Note: the PDK is modified. The flow below ran on IHP SG13G2 with a modified .lib file, in which the cells' delays, pin capacitances and power were randomly rescaled. The results are therefore not those of the original IHP SG13G2. The other PDK files (.lef, .gds, wire RC) are unchanged.

## config.mk

```make
export PLATFORM = ihp-sg13g2
export DESIGN_NAME = apb_regfile_slave
export DESIGN_NICKNAME = d
export VERILOG_FILES = /design/src/rtl/apb_pkg.sv /design/src/rtl/apb_regfile_slave.sv
export SDC_FILE = /design/constraint.sdc
export NUM_CORES = 1
export LEC_CHECK = 0
export ABC_AREA = 1
export BUFFER_PORTS_ARGS = -buffer_cell sg13g2_buf_2
export CAP_MARGIN = 40
export CORE_ASPECT_RATIO = 0.5
export CORE_MARGIN = 20
export CORE_UTILIZATION = 60
export CTS_BUF_LIST = sg13g2_buf_8
export DETAILED_ROUTE_END_ITERATION = 8
export LIB_FILES = /design/modified/sg13g2_stdcell_typ_1p20V_25C.lib
export MAX_ROUTING_LAYER = Metal4
export PLACE_DENSITY_LB_ADDON = 0.15
export RECOVER_POWER = 25
export SLEW_MARGIN = 20
export SYNTH_ARGS = -nofsm -noshare
export SYNTH_HDL_FRONTEND = slang
export SYNTH_SLANG_ARGS = --single-unit
```

## constraint.sdc

```tcl
create_clock -name pclk -period 1.8 [get_ports pclk]
set_input_delay 0.09 -clock pclk [delete_from_list [all_inputs] [get_ports pclk]]
set_output_delay 0.09 -clock pclk [all_outputs]
set_load 0.02 [all_outputs]
```

## src/rtl/apb_pkg.sv

```systemverilog
// apb_pkg: shared widths, register map constants and FSM states for the APB completer
package apb_pkg;
    localparam int APB_ADDR_W = 8;
    localparam int APB_DATA_W = 32;
    localparam logic [APB_DATA_W-1:0] APB_SLV_ID = 32'hA9B0_0001;
    localparam int REG_ID = 0;
    localparam int REG_CNT = 1;
    typedef enum logic [1:0] {S_IDLE, S_WAIT, S_DONE} apb_slv_state_e;
endpackage

```

## src/rtl/apb_regfile_slave.sv

```systemverilog
// apb_regfile_slave: APB register bank with read-only ID/transfer counter and programmable wait states
module apb_regfile_slave
    import apb_pkg::*;
#(
    parameter int NUM_REGS = 16,
    parameter int WAIT_STATES = 1
) (
    input  logic                  pclk,
    input  logic                  preset,
    input  logic                  psel,
    input  logic                  penable,
    input  logic                  pwrite,
    input  logic [APB_ADDR_W-1:0] paddr,
    input  logic [APB_DATA_W-1:0] pwdata,
    output logic [APB_DATA_W-1:0] prdata,
    output logic                  pready,
    output logic                  pslverr
);
    localparam int IW = (NUM_REGS > 1) ? $clog2(NUM_REGS) : 1;
    localparam logic [6:0] NR = 7'(NUM_REGS);

    apb_slv_state_e state, next;
    logic [3:0] wcnt;
    logic wr_q, err_q;
    logic [APB_ADDR_W-1:0] addr_q, addr_s;
    logic [APB_DATA_W-1:0] wdata_q, xfer_cnt, rd_s;
    logic [APB_DATA_W-1:0] mem [NUM_REGS];
    logic setup, wr_s, err_s, commit;
    logic [5:0] idx_s;

    // In IDLE the live bus is decoded so a zero-wait transfer can answer on the next edge; afterwards the latched copy is used
    always_comb begin
        setup = (state == S_IDLE) && psel && !penable;
        addr_s = (state == S_IDLE) ? paddr : addr_q;
        wr_s = (state == S_IDLE) ? pwrite : wr_q;
        idx_s = addr_s[7:2];
        err_s = (addr_s[1:0] != 2'b00) || ({1'b0, idx_s} >= NR) || (wr_s && idx_s <= 6'(REG_CNT));
        rd_s = (idx_s == 6'(REG_ID)) ? APB_SLV_ID :
               (idx_s == 6'(REG_CNT)) ? xfer_cnt : mem[idx_s[IW-1:0]];
        commit = (state == S_DONE) && psel && penable && !err_q;
    end

    // Next-state: a dropped select aborts, DONE always lasts exactly one cycle
    always_comb begin
        next = S_IDLE;
        if (state == S_IDLE)
            next = setup ? ((WAIT_STATES == 0) ? S_DONE : S_WAIT) : S_IDLE;
        else if (state == S_WAIT)
            next = !psel ? S_IDLE : (wcnt == 4'd1) ? S_DONE : S_WAIT;
    end

    // State, request latch, wait counter, registered response and register bank updates
    always_ff @(posedge pclk) begin
        if (preset) begin
            state <= S_IDLE;
            wcnt <= '0;
            wr_q <= 1'b0;
            err_q <= 1'b0;
            addr_q <= '0;
            wdata_q <= '0;
            xfer_cnt <= '0;
            pready <= 1'b0;
            pslverr <= 1'b0;
            prdata <= '0;
            for (int i = 0; i < NUM_REGS; i++) mem[i] <= '0;
        end else begin
            state <= next;
            if (setup) begin
                wr_q <= pwrite;
                addr_q <= paddr;
                wdata_q <= pwdata;
                err_q <= err_s;
                wcnt <= 4'(WAIT_STATES);
            end else if (state == S_WAIT) begin
                wcnt <= wcnt - 4'd1;
            end
            pready <= (next == S_DONE);
            pslverr <= (next == S_DONE) && err_s;
            prdata <= ((next == S_DONE) && !err_s && !wr_s) ? rd_s : '0;
            if (commit) begin
                if (wr_q) mem[addr_q[IW+1:2]] <= wdata_q;
                xfer_cnt <= xfer_cnt + 32'd1;
            end
        end
    end
endmodule
```

## ihp-sg13g2_excerpts/config.mk

```make
# Excerpt of ihp-sg13g2/config.mk
# The design's config.mk overrides what is set with ?=.
export DONT_USE_CELLS += \
sg13g2_lgcp_1 \
sg13g2_sighold \
sg13g2_slgcp_1 \
sg13g2_dfrbp_2
export IO_PLACER_V ?= Metal2
export IO_PLACER_H ?= Metal3
export CORE_MARGIN ?= 17.5
export PLACE_DENSITY ?= 0.65
export MIN_ROUTING_LAYER    ?= Metal2
export MAX_ROUTING_LAYER    ?= Metal5
```

## ihp-sg13g2_excerpts/tech.lef

```lef
# Excerpt of ihp-sg13g2/lef/sg13g2_tech.lef
LAYER Metal2
  TYPE ROUTING ;
  DIRECTION VERTICAL ;
  PITCH 0.48 ;
  WIDTH 0.20 ;
END Metal2
LAYER Metal3
  TYPE ROUTING ;
  DIRECTION HORIZONTAL ;
  PITCH 0.42 ;
  WIDTH 0.20 ;
END Metal3
LAYER Metal4
  TYPE ROUTING ;
  DIRECTION VERTICAL ;
  PITCH 0.48 ;
  WIDTH 0.20 ;
END Metal4
LAYER Metal5
  TYPE ROUTING ;
  DIRECTION HORIZONTAL ;
  PITCH 0.42 ;
  WIDTH 0.20 ;
END Metal5
# Excerpt of ihp-sg13g2/lef/sg13g2_stdcell.lef
SITE CoreSite
  CLASS CORE ;
  SIZE 0.48 BY 3.78 ;
END CoreSite
```

## ihp-sg13g2_excerpts/setRC.tcl

```tcl
# Excerpt of ihp-sg13g2/setRC.tcl
# Resistance in kohm and capacitance in pF, per um of wire. Final timing uses extracted values instead.
set_layer_rc -layer Metal2 -resistance 2.53519E-03 -capacitance 1.69121E-04
set_layer_rc -layer Metal3 -resistance 1.54329E-03 -capacitance 1.82832E-04
set_layer_rc -layer Metal4 -resistance 6.31424E-04 -capacitance 1.66454E-04
set_layer_rc -layer Metal5 -resistance 6.84051E-04 -capacitance 8.57431E-05
set_wire_rc -signal -resistance 2.07259E-03 -capacitance 1.73072E-04
set_wire_rc -clock -resistance 2.48603E-03 -capacitance 1.44812E-04
```

## ihp-sg13g2_excerpts/modified/cells.lib

```liberty
/* Modified .lib (not the original IHP SG13G2 values) */
/* Excerpt of the modified library that the flow read. It holds, for a selection of cell families,
   the type with the most instances after synthesis (run 1). It also covers part of the worst setup
   path after synthesis (run 1). Some of that path's arcs have their delay table, with only the
   index points near the path's slews and loads. Where several tables fit an arc's edges, the
   slowest sets its delay; tables that set no delay on this path are left out. The other tables are
   samples, cut to their first index points. Everything else is left out. */
/* /design/modified/sg13g2_stdcell_typ_1p20V_25C.lib (modified) */
library (sg13g2_stdcell_typ_1p20V_25C) {
  delay_model : table_lookup;
  capacitive_load_unit (1,pf);
  leakage_power_unit : "1pW";
  time_unit : "1ns";
  voltage_unit : "1V";
  nom_voltage : 1.2;
  power_lut_template (POWER_7x7ds1) {
    variable_1 : input_transition_time;
    variable_2 : total_output_net_capacitance;
  }
  lu_table_template (TIMING_DELAY_7x7ds1) {
    variable_1 : input_net_transition;
    variable_2 : total_output_net_capacitance;
  }
  power_lut_template (passive_POWER_7x1ds1) {
    variable_1 : input_transition_time;
  }
  cell (sg13g2_a21o_1) {
    area : 12.7008;
    pin (X) {
      direction : "output";
      function : "((A1*A2)+B1)";
      timing () {
        related_pin : "B1";
        timing_sense : positive_unate;
        timing_type : combinational;
        when : "(A1 * !A2)";
        cell_fall (TIMING_DELAY_7x7ds1) {
          index_1 ("0.0186, 0.0966, 0.174");
          index_2 ("0.001, 0.0234");
          values ( \
            "0.0802248, 0.13773", \
            "0.10907, 0.166906", \
            "0.130081, 0.189269" \
          );
        }
      }
    }
    pin (A1) {
      direction : "input";
      capacitance : 0.00190231;
    }
    pin (A2) {
      direction : "input";
      capacitance : 0.00196514;
    }
    pin (B1) {
      direction : "input";
      capacitance : 0.00184214;
    }
  }
  cell (sg13g2_a21oi_1) {
    area : 9.072;
    cell_leakage_power : 89.2921;
    pin (Y) {
      direction : "output";
      function : "!((A1*A2)+B1)";
    }
    pin (A1) {
      direction : "input";
      capacitance : 0.00210974;
    }
    pin (A2) {
      direction : "input";
      capacitance : 0.00213464;
    }
    pin (B1) {
      direction : "input";
      capacitance : 0.0020148;
    }
  }
  cell (sg13g2_and2_1) {
    area : 9.072;
    cell_leakage_power : 214.672;
    pin (X) {
      direction : "output";
      function : "(A*B)";
      timing () {
        related_pin : "A";
        timing_sense : positive_unate;
        timing_type : combinational;
        cell_rise (TIMING_DELAY_7x7ds1) {
          index_1 ("0.0186, 0.0966");
          index_2 ("0.001, 0.0234");
          values ( \
            "0.0411044, 0.0837508", \
            "0.0610621, 0.104312" \
          );
        }
      }
    }
    pin (A) {
      direction : "input";
      capacitance : 0.00211032;
    }
    pin (B) {
      direction : "input";
      capacitance : 0.00210498;
    }
  }
  cell (sg13g2_buf_2) {
    area : 9.072;
    cell_leakage_power : 141.605;
    pin (X) {
      direction : "output";
      function : "A";
    }
    pin (A) {
      direction : "input";
      capacitance : 0.00196444;
    }
  }
  cell (sg13g2_buf_4) {
    area : 14.5152;
    pin (X) {
      direction : "output";
      function : "A";
      timing () {
        related_pin : "A";
        timing_sense : positive_unate;
        timing_type : combinational;
        cell_fall (TIMING_DELAY_7x7ds1) {
          index_1 ("0.0186, 0.0966, 0.174");
          index_2 ("0.001, 0.0936");
          values ( \
            "0.0424623, 0.0861193", \
            "0.0678947, 0.112237", \
            "0.084677, 0.130438" \
          );
        }
      }
    }
    pin (A) {
      direction : "input";
      capacitance : 0.00277661;
    }
  }
  cell (sg13g2_dfrbpq_1) {
    area : 48.9888;
    cell_leakage_power : 566.673;
    pin (Q) {
      direction : "output";
      function : "IQ";
      timing () {
        related_pin : "CLK";
        timing_sense : non_unate;
        timing_type : rising_edge;
        cell_rise (TIMING_DELAY_7x7ds1) {
          index_1 ("0.0186, 0.0966");
          index_2 ("0.0234, 0.039");
          values ( \
            "0.23928, 0.286062", \
            "0.280478, 0.327385" \
          );
        }
      }
    }
    pin (CLK) {
      direction : "input";
      capacitance : 0.00199417;
      internal_power () {
        rise_power (passive_POWER_7x1ds1) {
          index_1 ("0.0186, 0.0966");
          values ( \
            "0.0118201, 0.0114067" \
          );
        }
      }
    }
    pin (D) {
      direction : "input";
      capacitance : 0.00102213;
    }
    pin (RESET_B) {
      direction : "input";
      capacitance : 0.0036624;
    }
    ff (IQ,IQN) {
      clear : "RESET_B'";
      clocked_on : "CLK";
      next_state : "D";
    }
  }
  cell (sg13g2_inv_1) {
    area : 5.4432;
    cell_leakage_power : 47.2524;
    pin (Y) {
      direction : "output";
      function : "!(A)";
      timing () {
        related_pin : "A";
        timing_sense : negative_unate;
        timing_type : combinational;
        cell_fall (TIMING_DELAY_7x7ds1) {
          index_1 ("0.0186, 0.0966, 0.174");
          index_2 ("0.001, 0.0234");
          values ( \
            "0.0186908, 0.0678193", \
            "0.0373031, 0.110779", \
            "0.0473824, 0.142781" \
          );
        }
      }
    }
    pin (A) {
      direction : "input";
      capacitance : 0.0026954;
    }
  }
  cell (sg13g2_nand2_1) {
    area : 7.2576;
    cell_leakage_power : 116.994;
    pin (Y) {
      direction : "output";
      function : "!(A*B)";
      internal_power () {
        related_pin : "B";
        rise_power (POWER_7x7ds1) {
          index_1 ("0.0186, 0.0966");
          index_2 ("0.001, 0.0234");
          values ( \
            "0.00201406, 0.00216639", \
            "0.00185655, 0.00202584" \
          );
        }
      }
    }
    pin (A) {
      direction : "input";
      capacitance : 0.00268391;
    }
    pin (B) {
      direction : "input";
      capacitance : 0.00276965;
    }
  }
  cell (sg13g2_nand3_1) {
    area : 9.072;
    pin (Y) {
      direction : "output";
      function : "!(A*B*C)";
      timing () {
        related_pin : "A";
        timing_sense : negative_unate;
        timing_type : combinational;
        cell_fall (TIMING_DELAY_7x7ds1) {
          index_1 ("0.0186, 0.0966");
          index_2 ("0.001, 0.0234");
          values ( \
            "0.0347044, 0.142392", \
            "0.0548423, 0.171494" \
          );
        }
      }
    }
    pin (A) {
      direction : "input";
      capacitance : 0.00267819;
    }
    pin (B) {
      direction : "input";
      capacitance : 0.00279883;
    }
    pin (C) {
      direction : "input";
      capacitance : 0.00277063;
    }
  }
  cell (sg13g2_nor2_1) {
    area : 7.2576;
    cell_leakage_power : 68.8265;
    pin (Y) {
      direction : "output";
      function : "!(A+B)";
    }
    pin (A) {
      direction : "input";
      capacitance : 0.00237173;
    }
    pin (B) {
      direction : "input";
      capacitance : 0.00227687;
    }
  }
  cell (sg13g2_nor3_2) {
    area : 16.3296;
    pin (Y) {
      direction : "output";
      function : "!(A+B+C)";
      timing () {
        related_pin : "C";
        timing_sense : negative_unate;
        timing_type : combinational;
        cell_rise (TIMING_DELAY_7x7ds1) {
          index_1 ("0.0186, 0.0966");
          index_2 ("0.001, 0.0468, 0.078");
          values ( \
            "0.0296307, 0.162257, 0.250086", \
            "0.0444975, 0.181017, 0.269305" \
          );
        }
      }
    }
    pin (A) {
      direction : "input";
      capacitance : 0.00449256;
    }
    pin (B) {
      direction : "input";
      capacitance : 0.0044864;
    }
    pin (C) {
      direction : "input";
      capacitance : 0.00434604;
    }
  }
  cell (sg13g2_o21ai_1) {
    area : 9.072;
    cell_leakage_power : 136.771;
    pin (Y) {
      direction : "output";
      function : "!((A1+A2)*B1)";
      timing () {
        related_pin : "A2";
        timing_sense : negative_unate;
        timing_type : combinational;
        cell_rise (TIMING_DELAY_7x7ds1) {
          index_1 ("0.0186, 0.0966");
          index_2 ("0.001, 0.0234, 0.039");
          values ( \
            "0.0339206, 0.125491, 0.187767", \
            "0.0509805, 0.146155, 0.208635" \
          );
        }
      }
      internal_power () {
        related_pin : "B1";
        rise_power (POWER_7x7ds1) {
          index_1 ("0.0186, 0.0966");
          index_2 ("0.001, 0.0234");
          values ( \
            "0.00181245, 0.00236207", \
            "0.00164831, 0.00210947" \
          );
        }
      }
    }
    pin (A1) {
      direction : "input";
      capacitance : 0.00259609;
    }
    pin (A2) {
      direction : "input";
      capacitance : 0.00257226;
    }
    pin (B1) {
      direction : "input";
      capacitance : 0.00247142;
    }
  }
  cell (sg13g2_or2_1) {
    area : 9.072;
    cell_leakage_power : 119.491;
    pin (X) {
      direction : "output";
      function : "(A+B)";
      timing () {
        related_pin : "B";
        timing_sense : positive_unate;
        timing_type : combinational;
        cell_fall (TIMING_DELAY_7x7ds1) {
          index_1 ("0.0186, 0.0966");
          index_2 ("0.001, 0.0234");
          values ( \
            "0.0868765, 0.152303", \
            "0.119157, 0.185457" \
          );
        }
      }
    }
    pin (A) {
      direction : "input";
      capacitance : 0.00241938;
    }
    pin (B) {
      direction : "input";
      capacitance : 0.00225118;
    }
  }
  cell (sg13g2_tiehi) {
    area : 7.2576;
    cell_leakage_power : 59.2274;
    pin (L_HI) {
      direction : "output";
      function : "1";
    }
  }
  cell (sg13g2_xnor2_1) {
    area : 14.5152;
    cell_leakage_power : 165.552;
    pin (Y) {
      direction : "output";
      function : "!(A^B)";
      timing () {
        related_pin : "A";
        timing_sense : non_unate;
        timing_type : combinational;
        cell_rise (TIMING_DELAY_7x7ds1) {
          index_1 ("0.0186, 0.0966, 0.174");
          index_2 ("0.001, 0.0234, 0.039");
          values ( \
            "0.0375333, 0.128626, 0.190679", \
            "0.0565371, 0.150822, 0.213127", \
            "0.0683426, 0.169993, 0.232836" \
          );
        }
      }
    }
    pin (A) {
      direction : "input";
      capacitance : 0.00556557;
    }
    pin (B) {
      direction : "input";
      capacitance : 0.00503743;
    }
  }
}
```

# results with the modified .lib
# The excerpt's cells in the synthesized netlist (run 1)
# synth_cell_usage
cell	n	total_area_um2
o21ai_1	812	7366.5
nand2_1	638	4630.3
dfrbpq_1	625	30618.0
inv_1	595	3238.7
buf_2	169	1533.2
nor2_1	133	965.3
a21oi_1	107	970.7
buf_4	21	304.8
nand3_1	9	81.6
nor3_2	4	65.3
and2_1	4	36.3
a21o_1	2	25.4
xnor2_1	1	14.5
or2_1	1	9.1
tiehi	1	7.3
types not in the excerpt (17)	441	4821.9
total	3563	54688.9

# Slew, load and delay along the worst setup path after synthesis (run 1)
# OpenSTA, ideal clock, no wires.
# synth_launch
kind	register -> register
launch_clock_arrival_ns	0.0000
# synth_path_arcs
cell	pins	edge_in_out	input_transition_ns	load_pF	cell_delay_ns
dfrbpq_1	CLK to Q	rise to rise	0.0000	0.0376	0.2720
nor2_2	A to Y	rise to fall	0.1727	0.0129	0.0594
buf_8	A to X	fall to fall	0.0390	0.0229	0.0548
or2_1	B to X	fall to fall	0.0169	0.0024	0.0903
o21ai_1	A2 to Y	fall to rise	0.0266	0.0027	0.0428
inv_1	A to Y	rise to fall	0.0378	0.0064	0.0366
nor3_2	C to Y	fall to rise	0.0279	0.0045	0.0416
nand3_1	A to Y	rise to fall	0.0429	0.0019	0.0456
buf_2	A to X	fall to fall	0.0361	0.0208	0.0652
a21o_1	B1 to X	fall to fall	0.0305	0.0063	0.0983
buf_8	A to X	fall to fall	0.0331	0.0185	0.0518
buf_4	A to X	fall to fall	0.0157	0.0238	0.0522
nor3_1	A to Y	fall to rise	0.0224	0.0010	0.0500
# synth_capture
arrival_time_ns	0.9606
required_ns	1.6701
slack_ns	0.7095

# results with the modified .lib
==> impl_metrics.toml, run 1 <==
[grt]
grtUsagemetal3_pct = 26.3
grt_pass1_vias = 26100
antenna_found_initial = 0
grt_max_degree = 17
grt_pass1_wl_um = 187000
grt-busiest-layer = "Metal2"
grt_remaining_overflow = 0
use_metal2_pct = 26.9
track_usage_pct = 18.4
grt_util_metal4_pct = 0.165

[power_and_ir_drop]
clockPowerShare_pct = 31.1
p_int_mw = 27.8
p_sw_share_pct = 12.6
pwr-share-seq_pct = 63.8
power_frac_comb_pct = 5.1
total_power_mw = 31.8
p_sw_mw = 4.00
cellLeakagePower_nw = 1940
cellPowerDensity_nw_per_um2 = 508
ir_drop_mv = 17.9

[timing]
worst_pin_slew_ns = 0.444
finalMaxSlewViolations = 0
fin_crit_sh_pct = 94.2
fin_worst_skew_ns = 0.0127
setup_viol = 0
hold_violations = 0
finalCriticalPeriod_ns = 1.70
rsz0062_at_grt = "no"
drv_fanout = 1
setup_tns_ns = 0
timing.final.ws_setup_ns = 0.104
max_slew_margin_pct = 82.3
fmax_mhz = 590

[min_path]
hold-path-cell-count = 3
worstHoldPathType = "in2reg"

[worst_setup_path]
required_ns = 1.89
crit_fanout = 8
max_stage_delay_ns = 0.30
arrival_ns = 1.78
slowest_stage = "a21o_1"
worstPathCellList = "nor2_2, buf_1, nor2_1, a21o_1, nor2_1, nand2_1, inv_1, a21o_1, buf_1, nor3_1"
start_kind = "flip-flop"
critPathKind = "reg2reg"
ff2ff_path_depth = 10
critPathCaptureType = "flip-flop"

[finish]
final_area_um2 = 62700
final_common_cell = "o21ai_1"
drive_gt1_share_pct = 4.82
multiInputGateArea_um2 = 17400
antenna_cells = 0
fin_nets = 4543
layout_common_cells = "o21ai_1, nand2_1, dfrbpq_1, tiehi, inv_1"
layout.cells.non_filler = 4499
n_fill_cell = 4244
synthToLayoutAreaGrowth_pct = 14.6
area.sequential_um2 = 30600

[placement]
pre_cts_slack_ns = 0.114
routabilityCongestion = 0.636
dpl.cell_count = 4358
placed_area_um2 = 59800
portBuffers = 78
dp_hpwl_um = 99300

[floorplan]
ioPinCount = 79
rows = 55
num_tap_cells = 0
coreArea_um2 = 88700
initial_core_util_pct = 61.6
die-area_um2 = 118000
dieHeight_um = 253
fp.dieW_um = 467

[run]
drv_cap = 0

[yosys]
synth.avg_cell_area_um2 = 15.3
ys_ff_latch = 625
ys_warn_count = 1
synthCells = 3563
ys_seq_area_share_pct = 56.0
ys_types = 32
netlist_area_um2 = 54700

[detailed_routing]
viasPerCell = 5.67
drc = 0
drt-initial-drc-count = 1515
finalWirelength_um = 125000
wl_per_cell_um = 27.7
vias = 25500
route.antenna.remaining_nets = 0
firstDrtPassIters = 5

[clock_tree]
clk_pin_slew_ns = 0.02
clock-sinks = 625
postCtsSetupRepairBufs = 0
h-tree-depth = 4
root_buffer = "buf_8"
clockBufferDepth = 3
cts_buffers = 96
cts_tree = "built"
clock_latency_ns = 0.22

[run_status]
status = "complete, but fails checks"
violations = "fanout limit"
[cells by family after synthesis]
logic type	count (synthesis)	synth area share, %
AOI/OAI and AO/OA	1030	18.0
and+or+nand+nor	964	13.8
buffers and inverters	942	12.1
DFF	625	56.0
xor gates and xnor gates	1	0.0265
other	1	0.0133
[registers in the layout, indices dropped and copies added (netlist names)]
register,cells
mem,512
prdata,32
xfer_cnt,32
addr_q,8
err_q,1
wr_q,1
wdata_q,32
wcnt,4
pslverr,1
state,1
pready,1
[per-stage QoR]
step	utilization, %	hold slack [ns]
3_5_place_dp	67.4	0.219
2_1_floorplan	-	0.174
5_1_grt	70.6	0.00181
4_1_cts	70.7	0.000733
6_report	70.6	0.0505
3_3_place_gp	67.4	0.217
[routing by layer]
metal / vias up / wire length, um
Metal1: 13100 / -
Metal2: 11600 / 53900
Metal3: 772 / 66700
Metal4: 0 / 4120
Metal5: - / 0
[power groups by stage]
stage	clock (mW)	sequential, mW	combinational, mW
4_1_cts	9.86	20.3	1.55
2_1_floorplan	0	20.4	0.983
3_3_place_gp	0	20.4	1.44
3_5_place_dp	0	20.4	1.46
5_1_grt	10.3	20.3	1.77
6_report	9.89	20.3	1.63
[repair_timing]
action                                 CTS  global route
hold buffers                            38             4
gates resized for setup                  0             4
setup endpoints to repair                0             3
endpoints found under the hold margin   39             4
[worst max-delay path, delay by kind of cell, from the launching register on]
family	cells	cell delay [ns]
buffers and inverters	3	0.37
AO/OA/AOI/OAI	2	0.50
AND/OR/NAND/NOR	5	0.46
flip-flops	1	0.23
[area by class of cell]
| cell class | instances | area share, % |
|---|---|---|
| Timing Repair Buffer | 551 | 7.24 |
| Inverter | 604 | 5.30 |
| Tie cell | 625 | 7.24 |
| Sequential cell | 625 | 48.9 |
| Multi-Input combinational cell | 1995 | 27.7 |
| Clock buffer | 97 | 3.65 |
| Clock inverter | 2 | 0.0261 |
[Yosys cell counts (all sizes together)]
master  number  area share (%)
dfrbpq     625              56
buf        338             6.1
nand2      648             8.7
tiehi        1           0.013
or2          1           0.017
nand4        4           0.080
a22oi       21            0.42
nor3       130             2.2
nand2b       3           0.050
nor4        15            0.48
a221oi      88             2.3
a21oi      107             1.8
and2         4           0.066
inv        604             6.1
nor2b        8            0.14
nand3        9            0.15
nor2       142             1.9
a21o         2           0.046
xnor2        1           0.027
o21ai      812              13
[path summary, 6_finish.rpt]
kind | end | startpoint | slack (ns)
max reg2reg | prdata[18] | pready | 0.10
min reg2reg | mem[3][2] | mem[3][2] | 0.28
min | state[0] | psel | 0.05
max | prdata[18] | pready | 0.10
No activity file was read; power rests on OpenSTA's default activity.
==> inputs of run 2 (changes only) <==
Settings changed: CORE_UTILIZATION 60 to 55, GPL_TIMING_DRIVEN set to 0.
# results with the modified .lib
==> run 2 against run 1 <==
Net effect:
- the run still ends with fanout limit unresolved
- first-iteration DRC count up 45%
- setup slack worse by 0.057 ns
- hold slack better by 0.097 ns
- design area up 3.6%
- critical endpoint is now prdata[11]
- largest cell class unchanged
==> impl_metrics.toml, run 2 (same netlist as run 1, synthesis figures left out) <==
[run_status]
status = "complete, but fails checks"
violations = "fanout limit"

[power_and_ir_drop]
cellPowerDensity_nw_per_um2 = 503
pwr-share-seq_pct = 62.0
p_sw_share_pct = 14.1
power_frac_comb_pct = 7.4
cellLeakagePower_nw = 2370
p_sw_mw = 4.60
total_power_mw = 32.7
p_int_mw = 28.1
ir_drop_mv = 15.6
clockPowerShare_pct = 30.6

[finish]
layout.cells.non_filler = 4642
synthToLayoutAreaGrowth_pct = 18.7
final_area_um2 = 64900
n_fill_cell = 4926
fin_nets = 4685
layout_common_cells = "o21ai_1, nand2_1, tiehi, dfrbpq_1, inv_1"
largest-register = "mem"
drive_gt1_share_pct = 10.1
final_common_cell = "o21ai_1"
largest_register_ffs = 512
postLayoutCoreUtil_pct = 66.5

[timing]
rsz0062_at_grt = "yes"
fin_worst_skew_ns = 0.0104
hold_violations = 0
max_slew_margin_pct = 85.8
finalMaxSlewViolations = 0
drv_fanout = 2
fmax_mhz = 571
setup_tns_ns = 0
setup_viol = 0
finalCriticalPeriod_ns = 1.75
fin_crit_sh_pct = 97.3
worst_pin_slew_ns = 0.356

[worst_setup_path]
crit_fanout = 8
arrival_ns = 1.84
required_ns = 1.89
critPathCaptureType = "flip-flop"
start_kind = "flip-flop"
critPathKind = "reg2reg"

[detailed_routing]
firstDrtPassIters = 5
drc = 0
route.antenna.remaining_nets = 0
viasPerCell = 5.86
wl_per_cell_um = 32.8
drt-initial-drc-count = 2194
vias = 27200
finalWirelength_um = 152000

[clock_tree]
h-tree-depth = 4
clockBufferDepth = 3
cts_tree = "built"
clk_pin_slew_ns = 0.02
clock-sinks = 625
clock_latency_ns = 0.22
root_buffer = "buf_8"
cts_buffers = 96

[grt]
antenna_found_initial = 0
grt_pass1_wl_um = 216000
grtUsagemetal3_pct = 29.9
use_metal2_pct = 29.9
track_usage_pct = 20.8
grt-busiest-layer = "Metal2"
grt_max_degree = 17
grt_util_metal4_pct = 0.178
grt_remaining_overflow = 0
grt_pass1_vias = 27300

[floorplan]
initial_core_util_pct = 56.0
rows = 58
num_tap_cells = 0
coreArea_um2 = 97700
fp.dieW_um = 486
ioPinCount = 79
dieHeight_um = 263
die-area_um2 = 128000

[placement]
dpl.cell_count = 4498
portBuffers = 77
dp_hpwl_um = 122000
routabilityCongestion = 0.632
placed_area_um2 = 61600

[run]
drv_cap = 0

[min_path]
worstHoldPathType = "in2reg"
-- run 2: cell types whose count changed in the layout (fill, tap and decap cells not counted), sizes merged --
cell / change
buf: +140
dlygate4sd3: +2
antennanp: +1
-- run 2: power by group through the flow --
| stage | sequential, mW | combinational [mW] | clock (mW) |
|---|---|---|---|
| after floorplan | 20.4 | 0.983 | 0 |
| after global placement | 20.4 | 1.79 | 0 |
| after detailed placement | 20.4 | 2.09 | 0 |
| after CTS | 20.3 | 2.23 | 9.90 |
| after global routing | 20.2 | 2.50 | 10.4 |
| final | 20.3 | 2.41 | 10.0 |
-- run 2: critical path, cell delays in order (launching register included) --
cell and delay [ns]:
dfrbpq_1 0.19, buf_8 0.05, nor2_2 0.06, buf_8 0.06
buf_2 0.07, nand2_1 0.04, o21ai_1 0.03, buf_4 0.10
nor2_1 0.03, buf_2 0.05, buf_2 0.07, buf_2 0.10
buf_2 0.08, buf_1 0.16, a221oi_1 0.28, nor2_1 0.05
nor3_1 0.16, nor3_1 0.04
-- run 2: what timing repair did --
| action | 4_1_cts | 5_1_grt |
|---|---|---|
| setup buffers | 0 | 1 |
| endpoints found under the hold margin | 44 | 0 |
| endpoints found under the setup margin | 32 | 32 |
| resized for setup | 45 | 38 |
| hold buffers | 43 | 0 |
| pin swaps | 4 | 12 |
-- run 2: final timing paths --
kind | from | depth (start not counted) | slack, ns | endpoint
hold / removal | penable | 7 | 0.15 | xfer_cnt[5]
setup reg to reg | state[0] | 17 | 0.05 | prdata[11]
setup / recovery | state[0] | 17 | 0.05 | prdata[11]
hold reg to reg | mem[7][18] | 2 | 0.28 | mem[7][18]
-- run 2: area by class of cell --
type,instances,area (um^2),area share [%]
antenna,1,5.44,0.00838
buffer,338,3280,5.05
clock buffer,97,2290,3.52
clock inverter,2,16.3,0.0252
inverter,604,3330,5.13
multi-input combinational,1995,17700,27.3
sequential,625,30600,47.2
tie,625,4540,6.99
timing repair buffer,355,3130,4.82
-- run 2: through the flow --
| step | worst slack [ns] | hold slack, ns |
|---|---|---|
| 2_1_floorplan | 0.709 | 0.174 |
| 3_3_place_gp | 0.144 | 0.219 |
| 3_5_place_dp | -0.439 | 0.219 |
| 4_1_cts | -0.0346 | 0.0795 |
| 5_1_grt | -0.00632 | 0.116 |
| 6_report | 0.0479 | 0.147 |
-- run 2: layer usage --
metal / part of all wire, % / wire, um
Metal3: 54 / 82900
Metal5: 0 / 0
Metal4: 5.7 / 8710
Metal2: 40 / 60900
==> inputs of run 3 (changes only) <==
Settings changed: CORE_MARGIN 20 to 24.
# results with the modified .lib
==> run 3 against run 2 <==
Net effect:
- non-clock buffer count decreased by 3
- total power about the same
- sequential share of layout area increased by 0.16 points
- critical path depth decreased by 2
- largest power group unchanged
- the run still ends with fanout limit unresolved
- clock skew decreased by 0.00091 ns
- largest cell class unchanged
- sequential cell count unchanged
- global-route usage decreased by 0.88 points
- final cell count about the same
- critical path type unchanged
- first-iteration DRC count decreased by 3.7%
- count of clock-buffer cells in the layout unchanged
==> impl_metrics.toml, run 3 (same netlist as run 1, synthesis figures left out) <==
[run_status]
status = "complete, but fails checks"
violations = "fanout limit"

[worst_setup_path]
regToRegStartpoint = "pready"
required_ns = 1.88
ff2ff_path_depth = 15
r2r_end = "prdata[20]"
slowest_stage = "a221oi_1"
crit_fanout = 8
critPathCaptureType = "flip-flop"
max_stage_delay_ns = 0.34
critPathKind = "reg2reg"
worstPathCellList = "nor2_2, buf_8, buf_2, o21ai_1, buf_4, buf_8, buf_4, buf_4, buf_8, buf_1, buf_2, a221oi_1, nor3_2, nor3_2, nor3_1"
r2r_slack_ns = 0.01
start_kind = "flip-flop"
arrival_ns = 1.87

[power_and_ir_drop]
p_sw_mw = 4.62
p_sw_share_pct = 14.1
pwr-share-seq_pct = 61.9
p_int_mw = 28.1
cellPowerDensity_nw_per_um2 = 505
cellLeakagePower_nw = 2380
power_frac_comb_pct = 7.4
ir_drop_mv = 17.4
clockPowerShare_pct = 30.7

[floorplan]
dieHeight_um = 271
coreArea_um2 = 97800
num_tap_cells = 0
fp.dieW_um = 494
ioPinCount = 79
initial_core_util_pct = 55.9
die-area_um2 = 134000
rows = 58

[clock_tree]
root_buffer = "buf_8"
clock-sinks = 625
h-tree-depth = 4
clk_pin_slew_ns = 0.02
cts_buffers = 96
clockBufferDepth = 3
clock_latency_ns = 0.22
cts_tree = "built"

[timing]
setup_viol = 0
fmax_mhz = 560
hold_violations = 0
setup_tns_ns = 0
finalMaxSlewViolations = 0
fin_crit_sh_pct = 99.2
worst_pin_slew_ns = 0.372
timing.final.ws_setup_ns = 0.0140
fin_worst_skew_ns = 0.00951
max_slew_margin_pct = 85.2
finalCriticalPeriod_ns = 1.79
drv_fanout = 1

[min_path]
hold-path-cell-count = 3
min_to = "addr_q[5]"
worstHoldPathType = "in2reg"
hp-start = "paddr[5]"

[detailed_routing]
drc = 0
wl_per_cell_um = 32.8
vias = 26900
viasPerCell = 5.79
firstDrtPassIters = 5
route.antenna.remaining_nets = 0
drt-initial-drc-count = 2113
finalWirelength_um = 152000

[finish]
synthToLayoutAreaGrowth_pct = 18.3
antenna_cells = 0
layout_common_cells = "o21ai_1, nand2_1, tiehi, dfrbpq_1, inv_1"
final_area_um2 = 64700
final_common_cell = "o21ai_1"
fin_nets = 4682
largest-register = "mem"
postLayoutCoreUtil_pct = 66.2
largest_register_ffs = 512
drive_gt1_share_pct = 9.01
n_fill_cell = 4977

[grt]
grt_pass1_vias = 27000
track_usage_pct = 19.9
grt_remaining_overflow = 0
antenna_found_initial = 0
grt_pass1_wl_um = 216000
grt_max_degree = 17

[placement]
portBuffers = 77
pre_cts_slack_ns = -0.432
routabilityCongestion = 0.628
placed_area_um2 = 61600
dp_hpwl_um = 122000

[run]
drv_cap = 0
-- run 3: worst max path at each step --
stage,slack (ns),depth (start not counted),start,end
finish,0.01,15,pready,prdata[20]
global route,-0.007,14,pready,prdata[8]
CTS,0.002,16,pready,prdata[18]
detailed placement,-0.43,16,pready,prdata[20]
global placement,0.12,12,pready,prdata[20]
floorplan,0.71,12,pready,prdata[10]
-- run 3: area by class of cell --
type                       instances  area (um^2)  share of cell area (%)
tie                              625         4540                    7.01
clock inverter                     2         16.3                  0.0252
clock buffer                      97         2290                    3.54
inverter                         604         3330                    5.14
buffer                           338         3210                    4.96
timing repair buffer             352         3100                    4.79
sequential                       625        30600                    47.3
multi-input combinational       1995        17600                    27.2
-- run 3: per-stage QoR --
step	power (mW)	hold slack, ns	instances
2_1_floorplan	21.4	0.174	4187
3_3_place_gp	22.2	0.219	4264
3_5_place_dp	22.5	0.219	4498
4_1_cts	32.4	0.00128	4633
5_1_grt	33.2	0.00224	4638
6_report	32.7	0.0295	4638
-- run 3: what timing repair did --
item	CTS	global route
pin swaps	5	9
endpoints found under the hold margin	36	3
resized for setup	49	38
setup endpoints to repair	32	32
setup buffers	0	2
hold buffers	36	3
-- run 3: power by group through the flow --
stage               sequential, mW  clock [mW]  combinational [mW]
CTS                           20.3        9.94                2.22
detailed placement            20.4           0                2.10
floorplan                     20.4           0               0.983
global route                  20.2        10.4                2.51
global placement              20.4           0                1.80
finish                        20.3        10.0                2.40
-- run 3: per-layer routing --
metal	track usage (%)	vias to the layer above	part of all wire, %	wire [um]
Metal5	-	-	0	0
Metal1	-	13400	-	-
Metal3	28.8	1103	55	83400
Metal4	0.207	0	5.1	7780
Metal2	28.4	12400	40	61100
-- run 3: critical path: cells and delay by family (launching register included) --
family / cells / cell delay, ns
buf+inv: 9 / 0.66
simple gates: 4 / 0.38
compound gates: 2 / 0.38
flops: 1 / 0.22
